$ cat src/rtl/uart_transmitter_pkg.sv
// Shared UART definitions: frame FSM states and line-level constants.
package uartUtil;

  typedef enum logic [1:0] {
    IDLE,
    START,
    SEND,
    STOP
  } states_t;

  localparam logic        START_BIT = 1'b0;
  localparam logic        STOP_BIT  = 1'b1;
  localparam int unsigned DATA_BITS = 8;

endpackage

$ cat src/rtl/uart_baud_tick.sv
// Bit-period timer. Counts 0..CLKS_PER_BIT-1 and flags the last cycle of
// every bit period.
//   clk    : clock
//   rst    : synchronous reset, active-high
//   clear  : restart the bit period (timer back to 0)
//   bitEnd : high in the final cycle of the current bit period
module uart_baud_tick #(
  parameter int unsigned CLKS_PER_BIT = 1
) (
  input  logic clk,
  input  logic rst,
  input  logic clear,
  output logic bitEnd
);

  // For CLKS_PER_BIT=1 the timer is a single bit stuck at 0, so every
  // cycle is a final bit cycle.
  localparam int unsigned W = (CLKS_PER_BIT > 1) ? $clog2(CLKS_PER_BIT) : 1;
  localparam logic [W-1:0] LAST = W'(CLKS_PER_BIT - 1);

  logic [W-1:0] bitTimer;

  assign bitEnd = (bitTimer == LAST);

  always_ff @(posedge clk) begin
    if (rst || clear || bitEnd) begin
      bitTimer <= '0;
    end else begin
      bitTimer <= bitTimer + W'(1);
    end
  end

endmodule

$ cat src/rtl/uart_transmitter.sv
// UART serial transmitter: 1 start bit, 8 data bits LSB first, 1 stop bit,
// each bit held for CLKS_PER_BIT clocks. Bytes arrive over valid/ready.
//   clk     : clock
//   rst     : synchronous reset, active-high (aborts any frame)
//   txData  : byte to send, sampled on acceptance
//   txValid : txData is valid
//   txReady : a byte can be accepted this cycle
//   txOut   : registered serial line, idles high
//   busy    : frame in progress
//   done    : pulse in the final cycle of the stop bit
module uart_transmitter
  import uartUtil::*;
#(
  parameter int unsigned CLKS_PER_BIT = 1,
  parameter int unsigned DATA_BITS    = 8
) (
  input  logic       clk,
  input  logic       rst,
  input  logic [7:0] txData,
  input  logic       txValid,
  output logic       txReady,
  output logic       txOut,
  output logic       busy,
  output logic       done
);

  if (DATA_BITS != uartUtil::DATA_BITS) begin : g_bad_data_bits
    $error("uart_transmitter: DATA_BITS must be 8");
  end
  if (CLKS_PER_BIT < 1 || CLKS_PER_BIT > 65535) begin : g_bad_clks_per_bit
    $error("uart_transmitter: CLKS_PER_BIT must be 1..65535");
  end

  states_t    state, stateNext;
  logic [7:0] shift, shiftNext;
  logic [2:0] bitIndex, bitIndexNext;
  logic       txOutNext;
  logic       accept;
  logic       bitEnd;
  logic       timerClear;

  // Timer is held at 0 while idle so a new frame always starts a full bit.
  assign timerClear = (state == IDLE) || accept;

  uart_baud_tick #(
    .CLKS_PER_BIT(CLKS_PER_BIT)
  ) u_baud_tick (
    .clk   (clk),
    .rst   (rst),
    .clear (timerClear),
    .bitEnd(bitEnd)
  );

  always_ff @(posedge clk) begin
    if (rst) begin
      state    <= IDLE;
      shift    <= '0;
      bitIndex <= '0;
      txOut    <= STOP_BIT;
    end else begin
      state    <= stateNext;
      shift    <= shiftNext;
      bitIndex <= bitIndexNext;
      txOut    <= txOutNext;
    end
  end

  always_comb begin
    stateNext    = state;
    shiftNext    = shift;
    bitIndexNext = bitIndex;
    txOutNext    = STOP_BIT;
    txReady      = (state == IDLE) || ((state == STOP) && bitEnd);
    done         = (state == STOP) && bitEnd;
    busy         = (state != IDLE);
    accept       = txValid && txReady;

    case (state)
      IDLE: begin
        if (accept) begin
          stateNext = START;
          shiftNext = txData;
        end
      end
      START: begin
        if (bitEnd) begin
          stateNext    = SEND;
          bitIndexNext = '0;
        end
      end
      SEND: begin
        if (bitEnd) begin
          shiftNext = shift >> 1;
          if (bitIndex == 3'd7) begin
            stateNext    = STOP;
            bitIndexNext = '0;
          end else begin
            bitIndexNext = bitIndex + 3'd1;
          end
        end
      end
      STOP: begin
        if (bitEnd) begin
          if (accept) begin
            stateNext = START;
            shiftNext = txData;
          end else begin
            stateNext = IDLE;
          end
        end
      end
      default: stateNext = IDLE;
    endcase

    // The line value is computed from the upcoming state so that txOut is a
    // plain register yet lines up with the state it belongs to.
    case (stateNext)
      START:   txOutNext = START_BIT;
      SEND:    txOutNext = shiftNext[0];
      default: txOutNext = STOP_BIT;
    endcase
  end

endmodule

$ cat config.mk
export PLATFORM = asap7
export DESIGN_NAME = uart_transmitter
export DESIGN_NICKNAME = d
export VERILOG_FILES = /design/src/rtl/uart_transmitter_pkg.sv /design/src/rtl/uart_baud_tick.sv /design/src/rtl/uart_transmitter.sv
export SDC_FILE = /design/constraint.sdc
export NUM_CORES = 1
export LEC_CHECK = 0
export BUFFER_PORTS_ARGS = -buffer_cell BUFx3_ASAP7_75t_R
export CAP_MARGIN = 10
export CORE_MARGIN = 1
export CORE_UTILIZATION = 25
export CORNER = TC
export DETAILED_ROUTE_END_ITERATION = 7
export HOLD_SLACK_MARGIN = 15.0
export PLACE_DENSITY_LB_ADDON = 0.12
export SYNTH_ARGS = -nofsm -noshare
export SYNTH_HDL_FRONTEND = slang
export SYNTH_SLANG_ARGS = --single-unit
export TNS_END_PERCENT = 50
$ cat constraint.sdc
# times in ps, capacitances in fF
create_clock -name clk -period 270 [get_ports clk]
set_input_delay 54 -clock clk [delete_from_list [all_inputs] [get_ports clk]]
set_output_delay 54 -clock clk [all_outputs]
set_load 1 [all_outputs]
* Word level (Yosys, flattened, before mapping)
Index checks and enable logic that the tools add are counted.
Cells by class: bitwise logic cells 1, eq/ne operators 9, reduce and logical (&&, ||, !) cells 12, add/sub/neg operators 2, multiplexer cells 16
Operators with widths (count):
- 2-to-1 mux 8 bit | 3
- case mux 8 bit (3 select lines) | 1
- 2-to-1 mux 2 bit | 5
- 2-to-1 mux 3 bit | 3
- case mux 2 bit (4 select lines) | 1
- equality test 2 bit (second input constant) | 3
- inequality test 2 bit (second input constant) | 3
- case mux 3 bit (2 select lines) | 1
- AND reduction 3 bit | 2
- equality test 2 x 1 -> 1 bit (second input constant) | 2
- logical OR 1 bit | 4
- nonzero test 2 bit | 2
- adder 3 x 1 -> 3 bit (second input constant) | 1
- equality test 3 bit (second input constant) | 1
- nonzero test 3 bit | 1
- logical AND 1 bit | 2
- logical NOT 2 bit | 1
- case mux 1 bit (2 select lines) | 1
- adder 1 bit (second input constant) | 1
- 2-to-1 mux 1 bit | 1
- inverter 1 bit | 1
Word-level totals: output and inout port bits 4, word-level logic and storage cells 46, bits of input ports 11, register bits 15

* Depth between registers and ports, before layout
Gate-level depths: netlist (run 1).
depth in word-level cells 9, mapped depth 7, depth with buffers taken out 5

* Hierarchy
From an unflattened synthesis (run 1), not the netlist that was laid out.
Second synthesis, totals: cell total of the unflattened synthesis 99, area, all modules 13.866 um2
By module, submodules not included:
- uart_transmitter | cells each 97, area each 13.530 um2, seq. area each 4.082 um2, instances 1
- uart_baud_tick | cells each 2, area each 0.335 um2, seq. area each 0.292 um2, instances 1

* Least setup slack after synthesis (run 1)
OpenSTA, ideal clock, no wires.
path kind reg-to-reg, start register state[0], end register txOut, arrival 207.2 ps, setup time 19.8 ps, data required time 250.2 ps, stages on the path, launching flop included 8, buffers on the path 2, period minus slack after synthesis 226.9 ps, setup slack 43.1 ps, cell sequence DFFHQNx1 > BUFx6f > INVx5 > AND3x1 > BUFx6f > OA21x2 > AO21x2 > OA31x2
On the way: cells in the longest elaborated chain, start to end 9, elaborated cells on any way between the ends 20, those cells by class eq/ne: 5; mux: 11; reduce/logical: 4
Ends and longest elaborated chain:
- from (decl) | RTL line uart_transmitter.sv:34 | states_t state, stateNext;
- from (signal assigned) | RTL line uart_transmitter.sv:61 | state <= stateNext;
- equality test 2 bit *
- logical AND 1 bit *
- named net done | RTL line uart_transmitter.sv:24 | output logic done
- logical OR 1 bit * | RTL line uart_transmitter.sv:73 | txReady = (state == IDLE) || ((state == STOP) && bitEnd);
- logical AND 1 bit * | RTL line uart_transmitter.sv:76 | accept = txValid && txReady;
- 2-to-1 mux 1 bit | RTL line uart_transmitter.sv:104 | if (accept) begin
- 2-to-1 mux 2 bit | RTL line uart_transmitter.sv:103 | if (bitEnd) begin
- case mux 2 bit (4 select lines) | RTL line uart_transmitter.sv:78 | case (state)
- equality test 2 bit / equality test 2 x 1 -> 1 bit (equally long branches) | RTL line uart_transmitter.sv:117 | case (stateNext)
- case mux 1 bit (2 select lines) * | RTL line uart_transmitter.sv:117
- to (signal assigned) | RTL line uart_transmitter.sv:64 | txOut <= txOutNext;
- to (decl) | RTL line uart_transmitter.sv:22 | output logic txOut,
Mark *: on every way through the listed nets, which the timed path passes. The rest lies on a longest branch. The select of a mux whose other input is x is not followed. A chain may end at the register's enable or synchronous reset.

* Worst setup path after layout (run 1)
start register state[0], end output port txReady
On the way: cells in the longest elaborated chain, start to end 3, elaborated cells on any way between the ends 4, those cells by class eq/ne: 1; reduce/logical: 3
Ends and longest elaborated chain:
- equality test 2 bit | RTL line uart_transmitter.sv:73
- logical AND 1 bit | RTL line uart_transmitter.sv:73
- logical OR 1 bit * | RTL line uart_transmitter.sv:73
- to (decl) | RTL line uart_transmitter.sv:21 | output logic txReady,
Mark *: on every way between the ends. The rest lies on a longest branch, timed or not.

==> impl_summary.md, run 1 <==
Outcome
The flow ran to the end, and the final reports show no timing, DRC or antenna violations.

Floorplanning
The die covers 79.8 µm². The site row count is 25. The die is 8.93 µm tall. The width of the die is 8.93 µm. The core area is 46.3 µm². Pin placement for this block handled 15 I/O pins. The starting density of the core is 0.260.

Clock network
TritonCTS built the clock tree. Clock-pin slew was measured on the worst setup and hold paths at 30 ps. The deepest level of the CTS H-tree is 1. At the later pin of the worst-skew pair, clock insertion delay measures 45 ps. Counting along the longest clock path gives a buffer depth of 2. Clock tree synthesis found a total of 15 sinks. In this run, post-CTS hold repair placed 0 buffers. In this run, CTS created clock tree buffers numbering 3. In this run the clock root is driven by a BUFx2.

Route
The total M3 wirelength after detailed routing is 105 µm. After detailed routing, the M4 layer carries 13 µm of wire. The total number of vias is ~870. After detailed routing, the number of remaining DRC violations is 0. The first routing iteration left 7 violations.

Wires add up to 232 µm. The via density per instance is 5.33. Once detail routing completed, the nets flagged for antenna violations numbered 0. The routed wirelength normalized by instance count is about 1.4 µm. The sum of routed wire segments on M2 is 98 µm.

The iteration count of the initial detailed-routing pass is 2.

GRT
The wire length of the first global-routing pass is about 370 µm. The total overflow reported by the global router is 0. Across every metal layer, demand over resource in global routing totals 0.0384.

The via count of the first global-routing pass was between 800 and 900. The pin count of the biggest net entering global routing is 11.

Synthesis
The most used flip-flop cell after synthesis is DFFHQNx1. Synthesis inferred 15 register bits. The area of the mapped netlist is 12.0 µm². The proportion of netlist area held by the largest area contributor is 0.364. Of all flip-flops after synthesis, the portion carrying an async set or reset was 0. The synthesized area per cell is 0.129 µm². For this run, the number of Yosys warnings is 1. For this run, the register share of the synthesized area comes to 0.364. The synthesized net count is about 100. The library cell with the largest summed area after synthesis is DFFHQNx1. The synthesized instance count is 93.

The number of distinct library cell variants in the gate-level netlist after synthesis is 25. Yosys instantiated no cell more often than DFFHQNx1. By area the synthesized netlist is led by DFFHQNx1, OAI22x1, AND2x2.

Sorting the synthesized cells by how often they occur yields DFFHQNx1, AND2x2, INVx1.

Placement
The routability congestion estimate from global placement is 0.484. The HPWL after detailed placement is 171 µm. The total of buffers placed on input and output ports is 14. Prior to clock tree synthesis, the placed netlist has a worst setup slack of approximately 20 ps.

STA
The final count of hold timing violations is 0. Based on the critical path, the design can be clocked at up to 3.82 GHz. The hold slack is 20.1 ps. The post-layout minimum cycle time is 261 ps. The final worst setup slack is about 8.5 ps. Between clock sinks in the finished design, the worst skew comes to 3.99 ps. Setup violations remaining at the end of the flow were counted as 0.

The actual transition at the worst max-transition pin is 67.7 ps. The count of final max-slew check failures is 0. The max-slew headroom at the worst pin is 0.788. Setup repair after global routing left no endpoint under its margin. The total negative slack is 0 ps. Of the available clock period, the critical path in the final layout requires 0.968.

Setup path
The worst setup path is captured at an output pin. The arrival time at the worst endpoint is 207 ps. The classification of the worst setup path is reg -> out. The kind of start point of the critical path is a flop. For the worst setup path, the data required time is 216 ps. The largest fanout on the critical path is 3. The number of cells on the worst reg-to-reg path is 7.

Final layout
The net count of the finished layout is 125. In the final layout, the share of cells above drive strength 1 is 0.469. The area overhead of the layout relative to synthesis is 25.0%. The number of antenna diodes is 0.

Power and ir drop
Summed over all cells, the static leakage comes to 12.9 nW. The power density relative to cell area is 10200 mW/mm². The worst-case vdd ir drop is around 2.0 mV. The final total power is ~0.15 mW.

Flow run
The count of max-cap constraint violations is 0.

Worst hold path
The class of the tightest hold or removal check is in -> reg. The worst hold path passes through 2 cells.
## layout make-up
class	instances	area [µm²]
Tap cell	50	1.46
Sequential cell	15	4.39
Multi-Input combinational cell	60	6.34
Tie cell	1	0.0437
Clock buffer	4	0.292
Timing Repair Buffer	22	1.92
Inverter	11	0.569
Fill cell	222	31.3
## power by group
| group | switching, mW | internal, mW | total, mW |
|---|---|---|---|
| Clock | 0.0221 | 0.0151 | 0.0372 |
| Sequential | 0.00411 | 0.0713 | 0.0754 |
| Combinational | 0.0181 | 0.0227 | 0.0408 |
| Total | 0.0443 | 0.109 | 0.153 |
## cells by family after synthesis
logic type             count (synthesis)  share of synthesized area
other                                  1                    0.00364
buffers and inverters                 17                      0.110
AO/OA/AOI/OAI                         28                      0.282
XOR/XNOR                               1                     0.0133
flip-flops                            15                      0.364
AND/OR/NAND/NOR                       31                      0.227
## final timing paths
kind / startpoint / end / slack (ps)
worst max register to register: state[0] / txOut / 9
worst min-delay path: rst / bitIndex[1] / 20
worst min register to register: shift[7] / shift[7] / 74
worst max-delay path: state[0] / txReady / 9
## worst max-delay path, stage by stage, from the launching register on
cell and delay (ps):
DFFHQNx1 72, BUFx3 30, AND2x4 19, OR2x2 22, BUFx3 17
## through the flow
stage | util | instances | instance area, µm²
after floorplan | - | 93 | 12.0
after global placement | 0.307 | 154 | 14.2
after detailed placement | 0.307 | 154 | 14.2
after CTS | 0.319 | 161 | 14.8
after global routing | 0.324 | 163 | 15.0
final | 0.324 | 163 | 15.0
## metal layers
metal,part of all wire,vias up,global-route usage
M1,-,354,-
M2,0.42,467,0.0780
M3,0.45,34,0.0747
M4,0.056,13,0.0147
M5,0.065,0,0.0209
M6,0,0,0
M7,0,-,0
## layout by cell type (no fill, tap or decap), drive strengths merged
| cell type | n |
|---|---|
| BUF | 26 |
| DFFHQN | 15 |
| INV | 11 |
| AND2 | 10 |
| AO21 | 8 |
| OAI22 | 7 |
| OA21 | 6 |
| OR3 | 6 |
| NOR2 | 6 |
| AND3 | 4 |
| NAND2 | 3 |
| OA211 | 2 |
| OR2 | 1 |
| OA22 | 1 |
| XOR2 | 1 |
| AOI21 | 1 |
| AO32 | 1 |
| AOI221 | 1 |
| OA31 | 1 |
| AND4 | 1 |
| TIELO | 1 |
## what timing repair did
action / 4_1_cts / 5_1_grt
gates resized for setup: 2 / 1
hold endpoints to repair: 0 / 0
pin swaps: 0 / 0
endpoints found under the setup margin: 2 / 1
setup buffers: 3 / 2
## flip-flops by register name, indices dropped and copies added (netlist names)
register	cells
shift	8
bitIndex	3
txOut	1
u_baud_tick.bitTimer	1
state	2
Power figures use the tool's default switching activity.
==> run 2, diff against run 1 <==
--- a/config.mk
+++ b/config.mk
@@ -7,6 +7,7 @@
 export LEC_CHECK = 0
 export BUFFER_PORTS_ARGS = -buffer_cell BUFx3_ASAP7_75t_R
 export CAP_MARGIN = 10
+export CORE_ASPECT_RATIO = 0.7
 export CORE_MARGIN = 1
 export CORE_UTILIZATION = 25
 export CORNER = TC
==> constraint.sdc (replaced) <==
# times in ps, capacitances in fF
create_clock -name clk -period 307 [get_ports clk]
set_input_delay 61.4 -clock clk [delete_from_list [all_inputs] [get_ports clk]]
set_output_delay 61.4 -clock clk [all_outputs]
set_load 1 [all_outputs]
==> run 2 against run 1 <==
  * Power is 7.0% lower
  * Sequential power is 12% lower
  * Via count is 5.9% lower
  * Count of clock-buffer cells in the layout stayed put
  * Combinational power is 21% lower
  * Worst setup slack better by 3.6 ps
  * Global-route usage is 0.25 points lower
  * Clock power is 18% higher
  * Register-to-register slack better by 42 ps
  * Core utilization is 1.7 points lower
  * Non-clock buffer count is 6 lower
  * Sequential share of layout area is 1.4 points higher
==> impl_summary.md, run 2 (same netlist as run 1, synthesis figures left out) <==
GRT
The total overflow reported by the global router is 0 (unchanged). The pin count of the biggest net entering global routing is 11 (unchanged). The wire length of the first global-routing pass is 356 µm (-3.5%).

The via count of the first global-routing pass is 840 (-0.36%). The overall routing resource usage is 0.0359 (-0.00248).

STA
The count of final max-slew check failures is 0 (unchanged). The final worst setup slack is 12.1 ps (+3.55 ps). Static timing analysis puts the maximum clock frequency at 3.39 GHz. The worst clock skew is 2.02 ps (-1.97 ps). The final count of hold timing violations is 0 (unchanged).

Of the available clock period, the critical path in the final layout requires 0.961. The max-slew headroom at the worst pin was 0.627 (-0.161). The total negative slack was 0 ps (unchanged). Setup repair after global routing left no endpoint under its margin.

The total of endpoints with negative setup slack in the final report is 0 (unchanged). The actual transition at the worst max-transition pin is 119 ps (+51.6 ps). Subtracting the final worst setup slack from the clock period gives 295 ps.

Final layout
The share of cells above drive strength 1 is 0.421 (-0.0485). The library cell used most frequently in the layout, excluding fill and tap cells, is BUFx3. The largest registers in the layout are shift x8, bitIndex x3, state x2. Counting flops per register, the top entry is shift.

The net count of the finished layout is 119 (-4.8%). The area of the multi-input gates is 6.27 µm² (-1.1%). From synthesis to final layout, the design area changed by 19.1%. The area taken by flip-flops and latches is 4.37 µm² (-0.33%). The top cell types in the final layout, fill and taps aside, are BUFx3, DFFHQNx1, AND2x2, INVx1. The number of flip-flops under the largest register name is 8 (unchanged). The number of filler cells placed in the layout is 228 (+2.7%). The number of antenna diodes came to 0 (unchanged).

Clock network
The clock insertion delay at the later pin of the skew report came to 44 ps (about the same). The buffer levels on the longest clock path is 2 (unchanged). The count of buffers added by post-CTS timing repair for setup was 0 (-3).

The clock sink count came to 15 (unchanged). The total of hold buffers inserted after clock tree synthesis was 0 (unchanged). The clock slew at the register clock pins of the worst setup and hold paths was 28 ps (about the same). The total CTS buffers is 3 (unchanged).

The deepest level of the CTS H-tree was 1 (unchanged). TritonCTS built the clock tree. The number of gates given a new drive strength after cts is 0 (-2). The cell at the root of the clock tree is BUFx2.

Route
The iteration count of the initial detailed-routing pass is 3 (+1). The remaining design rule violation count is 0 (unchanged). The number of DRC markers after the initial detailed-route iteration is 24 (+17). The number of nets still failing antenna checks after routing is 0 (unchanged).

The routed wirelength normalized by instance count is 1.43 µm (+0.44%). The total number of vias came to 817 (-5.9%). The total length of routed wires is 213 µm (-8.2%). The via density per instance is 5.48 (+3.0%).

Floorplanning
The die outline area is 80.2 µm² (+0.55%). The count of boundary I/O pins was 15 (unchanged). The width of the die is 10.3 µm (+15%). The chip height is 7.80 µm (-13%).

The site row count is 21 (-16%). The core area is 46.5 µm² (+0.54%). The starting density of the core is 0.258 (-0.00138).

Outcome
The flow ran to the end, and the final reports show no timing, DRC or antenna violations.

Power and ir drop
The switching power was 0.0387 mW (-13%). The sequential share of power is 0.467 (-0.025). The switching part of the total was 0.271 (-0.0174).

The power density relative to cell area came to 9970 mW/mm² (-2.4%). The design internal power is 0.104 mW (-4.7%). The static leakage came to 12.0 nW (-7.0%). The worst-case vdd ir drop is 2.57 mV (+26%). The fraction of power consumed by the clock network is 0.307 (+0.064). The share of total power in combinational logic came to 0.226 (-0.040).

Setup path
The setup path with the least slack is of type reg -> out. The worst endpoint required time is 246 ps (+30 ps). The startpoint identified for the worst register-to-register timing path is state[1].

The kind of start point of the critical path is a flop. The endpoint identified for the worst register-to-register timing path is txOut. The most critical setup path has its endpoint at txReady. The critical path launch point is state[1]. The number of cells traversed by the worst register-to-register path is 4 (-3). The largest fanout on the critical path was 9 (+6). The arrival time at the worst endpoint is 234 ps (+26 ps). STA classifies the critical path endpoint as an output pin. The worst-case register-to-register setup slack is 52 ps (+42 ps).

Worst hold path
The path class of the tightest hold or removal check is in -> reg. The start point of the worst hold path is rst.

Placement
The routability congestion estimate from global placement is 0.480 (-0.83%). The total of buffers placed on input and output ports is 14 (unchanged). The placement-stage worst setup slack is 51.4 ps (+31.8 ps). The half-perimeter wire length after placement came to 161 µm (-6.2%).

Flow run
The count of max-cap constraint violations is 0 (unchanged).
[run 2: through the flow]
step / utilization / std cells / hold WS [ps] / total power, mW / instance area [µm²]
after floorplan: - / 93 / 58.6 / 0.0955 / 12.0
after global placement: 0.298 / 145 / 74.1 / 0.102 / 13.9
after detailed placement: 0.298 / 145 / 74.5 / 0.101 / 13.9
after CTS: 0.307 / 149 / 30.3 / 0.144 / 14.3
after global routing: 0.307 / 149 / 28.2 / 0.148 / 14.3
final: 0.307 / 149 / 29.5 / 0.143 / 14.3
[run 2: area by class of cell]
class | instances | area share
Timing Repair Buffer | 16 | 0.0979
Inverter | 11 | 0.0398
Clock buffer | 4 | 0.0296
Tie cell | 1 | 0.00306
Sequential cell | 15 | 0.306
Tap cell | 42 | 0.0856
Multi-Input combinational cell | 60 | 0.438
[run 2: worst min path at each step]
stage / to / slack, ps / cells after the start
2_1_floorplan: bitIndex[1] / 59 / 1
3_3_place_gp: shift[7] / 74 / 2
3_5_place_dp: shift[7] / 75 / 2
4_1_cts: bitIndex[1] / 30 / 2
5_1_grt: bitIndex[1] / 28 / 2
6_report: bitIndex[1] / 29 / 2
[run 2: per-layer routing]
metal	GRT usage	wire length, µm	vias up
M7	0	0	-
M6	0	0	0
M5	0.0105	6	0
M4	0.0201	14	12
M3	0.0669	97	40
M2	0.0784	94	423
M1	-	-	342
[run 2: critical path, stage by stage (launching register included)]
cell and delay, ps:
DFFHQNx1 84, INVx3 21, AND3x1 41, OR2x2 27
BUFx3 16
[run 2: power by group through the flow]
stage               clock [mW]  combinational [mW]  sequential [mW]
floorplan                    0              0.0276           0.0679
global placement             0              0.0325           0.0692
detailed placement           0              0.0323           0.0691
CTS                     0.0446              0.0324           0.0667
global route            0.0469              0.0340           0.0668
finish                  0.0438              0.0322           0.0666
==> run 3, diff against run 2 <==
--- a/config.mk
+++ b/config.mk
@@ -13,7 +13,9 @@
 export CORNER = TC
 export DETAILED_ROUTE_END_ITERATION = 7
 export HOLD_SLACK_MARGIN = 15.0
+export MAX_ROUTING_LAYER = M5
 export PLACE_DENSITY_LB_ADDON = 0.12
+export REMOVE_ABC_BUFFERS = 1
 export SYNTH_ARGS = -nofsm -noshare
 export SYNTH_HDL_FRONTEND = slang
 export SYNTH_SLANG_ARGS = --single-unit
==> constraint.sdc (replaced) <==
# times in ps, capacitances in fF
create_clock -name clk -period 307 [get_ports clk]
set_input_delay 76.75 -clock clk [delete_from_list [all_inputs] [get_ports clk]]
set_output_delay 76.75 -clock clk [all_outputs]
set_load 1 [all_outputs]
==> run 3 against run 2 <==
  * Clock power down 2%
  * Routed wire length up 1.4%
  * Power up 0.53%
  * Die area unchanged
  * Final area up 2.5%
  * Clock skew up 0.89 ps
  * Sequential share of layout area down 0.66 points
  * Global-route usage up 0.96 points
  * Sequential power about the same
  * Critical path type unchanged
  * Worst setup slack worse by 4.5 ps
  * Count of clock-buffer cells in the layout unchanged
  * Register-to-register slack worse by 11 ps
==> impl_summary.md, run 3 (same netlist as run 1, synthesis figures left out) <==
Outcome
The flow ran to the end, and the final reports show no timing, DRC or antenna violations.

Worst hold path
The tightest min-delay check is of the in -> reg type. The worst hold path begins at rst. The path with the worst hold slack has its endpoint at bitIndex[1].

The count of cells along the worst hold path came to 2 (unchanged).

Clock network
The deepest level of the CTS H-tree was 1 (unchanged). The total CTS buffers is 3 (unchanged). TritonCTS built the clock tree. The buffer levels on the longest clock path came to 2 (unchanged). The total of hold buffers inserted after clock tree synthesis is 0 (unchanged). The clock insertion delay at the later pin of the skew report is 44 ps (about the same).

The clock sink count is 15 (unchanged). The root buffer cell chosen for the clock tree is BUFx2. The clock slew at the register clock pins of the worst setup and hold paths is 28 ps (about the same).

Flow run
The count of max-cap constraint violations is 0 (unchanged).

Setup path
The critical path in this run is classified as reg -> out. The signal on the critical path passes through INVx3 -> AND3x1 -> OR2x2 -> BUFx3. The count of buffering cells on the critical path with inverters included is 2 (unchanged). The critical register-to-register path startpoint is state[1]. The critical register-to-register path endpoint is txOut. The stage delay of the slowest cell on the critical path is 78 ps (-6 ps).

The endpoint class of the critical path is an output pin. The arrival time at the worst endpoint came to 223 ps (-11 ps). The worst-case register-to-register setup slack came to 40 ps (-11 ps). The family of cells with the greatest summed delay on the critical path is flip-flops. The library cell contributing the largest single delay on the critical path is DFFHQNx2. The number of cells traversed by the worst register-to-register path is 5 (+1). STA classifies the critical path startpoint as a flop. The largest fanout on the critical path came to 6 (-3).

The worst endpoint required time is 230 ps (-15 ps).

Placement
The half-perimeter wire length after placement is 159 µm (-1.2%). The number of placed cells counting well taps is 145 (unchanged). The routability congestion estimate from global placement is 0.493 (+2.7%). The total of buffers placed on input and output ports was 14 (unchanged).

Route
The via density per instance is 5.50 (+0.25%). The total length of routed wires is 216 µm (+1.4%). The total number of vias is 841 (+2.9%). The remaining design rule violation count was 0 (unchanged). The number of nets still failing antenna checks after routing is 0 (unchanged). The number of DRC markers after the initial detailed-route iteration is 18 (-25%). The routed wirelength normalized by instance count is 1.41 µm (-1.2%). The iteration count of the initial detailed-routing pass was 2 (-1).

Final layout
Leaving out fill and tap cells, the most frequent cell in the layout is BUFx3. The share of cells above drive strength 1 is 0.450 (+0.0299). The net count of the finished layout is 123 (+3.4%).

The final instance count without filler cells is 153 (+2.7%). The register with the most flip-flops in the final layout is shift. The number of flip-flops under the largest register name is 8 (unchanged). The number of antenna diodes is 0 (unchanged). Leaving out fill and tap cells, the most frequent cells in the layout are BUFx3, DFFHQNx1, AND2x2, INVx1.

The final core utilization was 0.315 (+0.00783). In the final layout, the registers with the most flip-flops are shift x8, bitIndex x3, state x2. The area overhead of the layout relative to synthesis is 22.1%. The number of filler cells placed in the layout was 227 (-0.44%).

GRT
The overall routing resource usage is 0.0455 (+0.00957). The pin count of the biggest net entering global routing was 11 (unchanged). The total overflow reported by the global router is 0 (unchanged).

The wire length of the first global-routing pass is 357 µm (+0.28%). The via count of the first global-routing pass came to 795 (-5.4%).

Floorplanning
The starting density of the core is 0.258 (unchanged). The site row count is 21 (unchanged). The core area came to 46.5 µm² (unchanged). The die outline area is 80.2 µm² (unchanged). The count of boundary I/O pins is 15 (unchanged).

The chip height is 7.80 µm (unchanged). The width of the die was 10.3 µm (unchanged).

STA
The hold slack came to 44.8 ps (+15.3 ps). The highest clock rate is 3.34 GHz (-1.5%). The part of the cycle the worst path needs is 0.975 (+0.0145). The count of final max-slew check failures is 0 (unchanged).

The total negative slack came to 0 ps (unchanged). The total of endpoints with negative setup slack in the final report was 0 (unchanged). The post-layout minimum cycle time is 299 ps (+4.47 ps). The actual transition at the worst max-transition pin is 119 ps (-0.0135 ps).

Setup repair after global routing left no endpoint under its margin. The worst clock skew was 2.91 ps (+0.891 ps). The max-slew headroom at the worst pin was 0.627 (about the same). The final count of hold timing violations is 0 (unchanged).

Power and ir drop
The worst-case vdd ir drop came to 3.20 mV (+24%). The power density relative to cell area is 9780 mW/mm² (-2.0%). The static leakage came to 12.7 nW (+6.2%).
-- run 3: power breakdown --
part | internal, mW | switching (mW) | total (mW)
Combinational | 0.0188 | 0.0152 | 0.0340
Sequential | 0.0627 | 0.00371 | 0.0664
Clock | 0.0237 | 0.0193 | 0.0430
-- run 3: through the flow --
stage               area, µm²  setup slack (ps)  total power, mW
finish                   14.7              7.61            0.143
detailed placement       13.9              50.2            0.102
CTS                      14.3              1.41            0.143
global placement         13.9              51.1            0.102
global route             14.7              2.64            0.148
floorplan                11.3              52.3           0.0923
-- run 3: layer usage --
layer	vias to the layer above	track usage	wire, µm	share of wire
M6	0	-	0	0
M1	350	-	-	-
M2	446	0.0789	95	0.44
M3	33	0.0624	98	0.45
M4	12	0.0172	12	0.056
M7	-	-	0	0
M5	0	0.0127	10	0.046
-- run 3: what timing repair did --
| action | CTS | global route |
|---|---|---|
| gates cloned | 0 | 0 |
| endpoints found under the setup margin | 1 | 1 |
| gates resized for setup | 1 | 0 |
| setup buffers | 0 | 4 |
-- run 3: worst max path at each step --
stage	startpoint	to	slack, ps	cells past startpoint
CTS	state[1]	txReady	1	4
floorplan	state[0]	txOut	52	5
finish	state[1]	txReady	8	4
global route	state[1]	txReady	3	4
global placement	state[1]	txReady	51	4
detailed placement	state[1]	txReady	50	4
-- run 3: final cells by class --
type	instances	area, µm²	area share
tap	42	1.22	0.0835
timing repair buffer	20	1.75	0.119
multi-input combinational	60	6.27	0.427
sequential	15	4.39	0.299
inverter	11	0.569	0.0388
tie	1	0.0437	0.00298
clock buffer	4	0.423	0.0288
-- run 3: worst reg2reg max path, stage by stage (launching register included) --
cell	delay [ps]
DFFHQNx2	78
BUFx3	28
OR3x1	69
OAI22x1	30
AO21x2	25
OA31x2	26
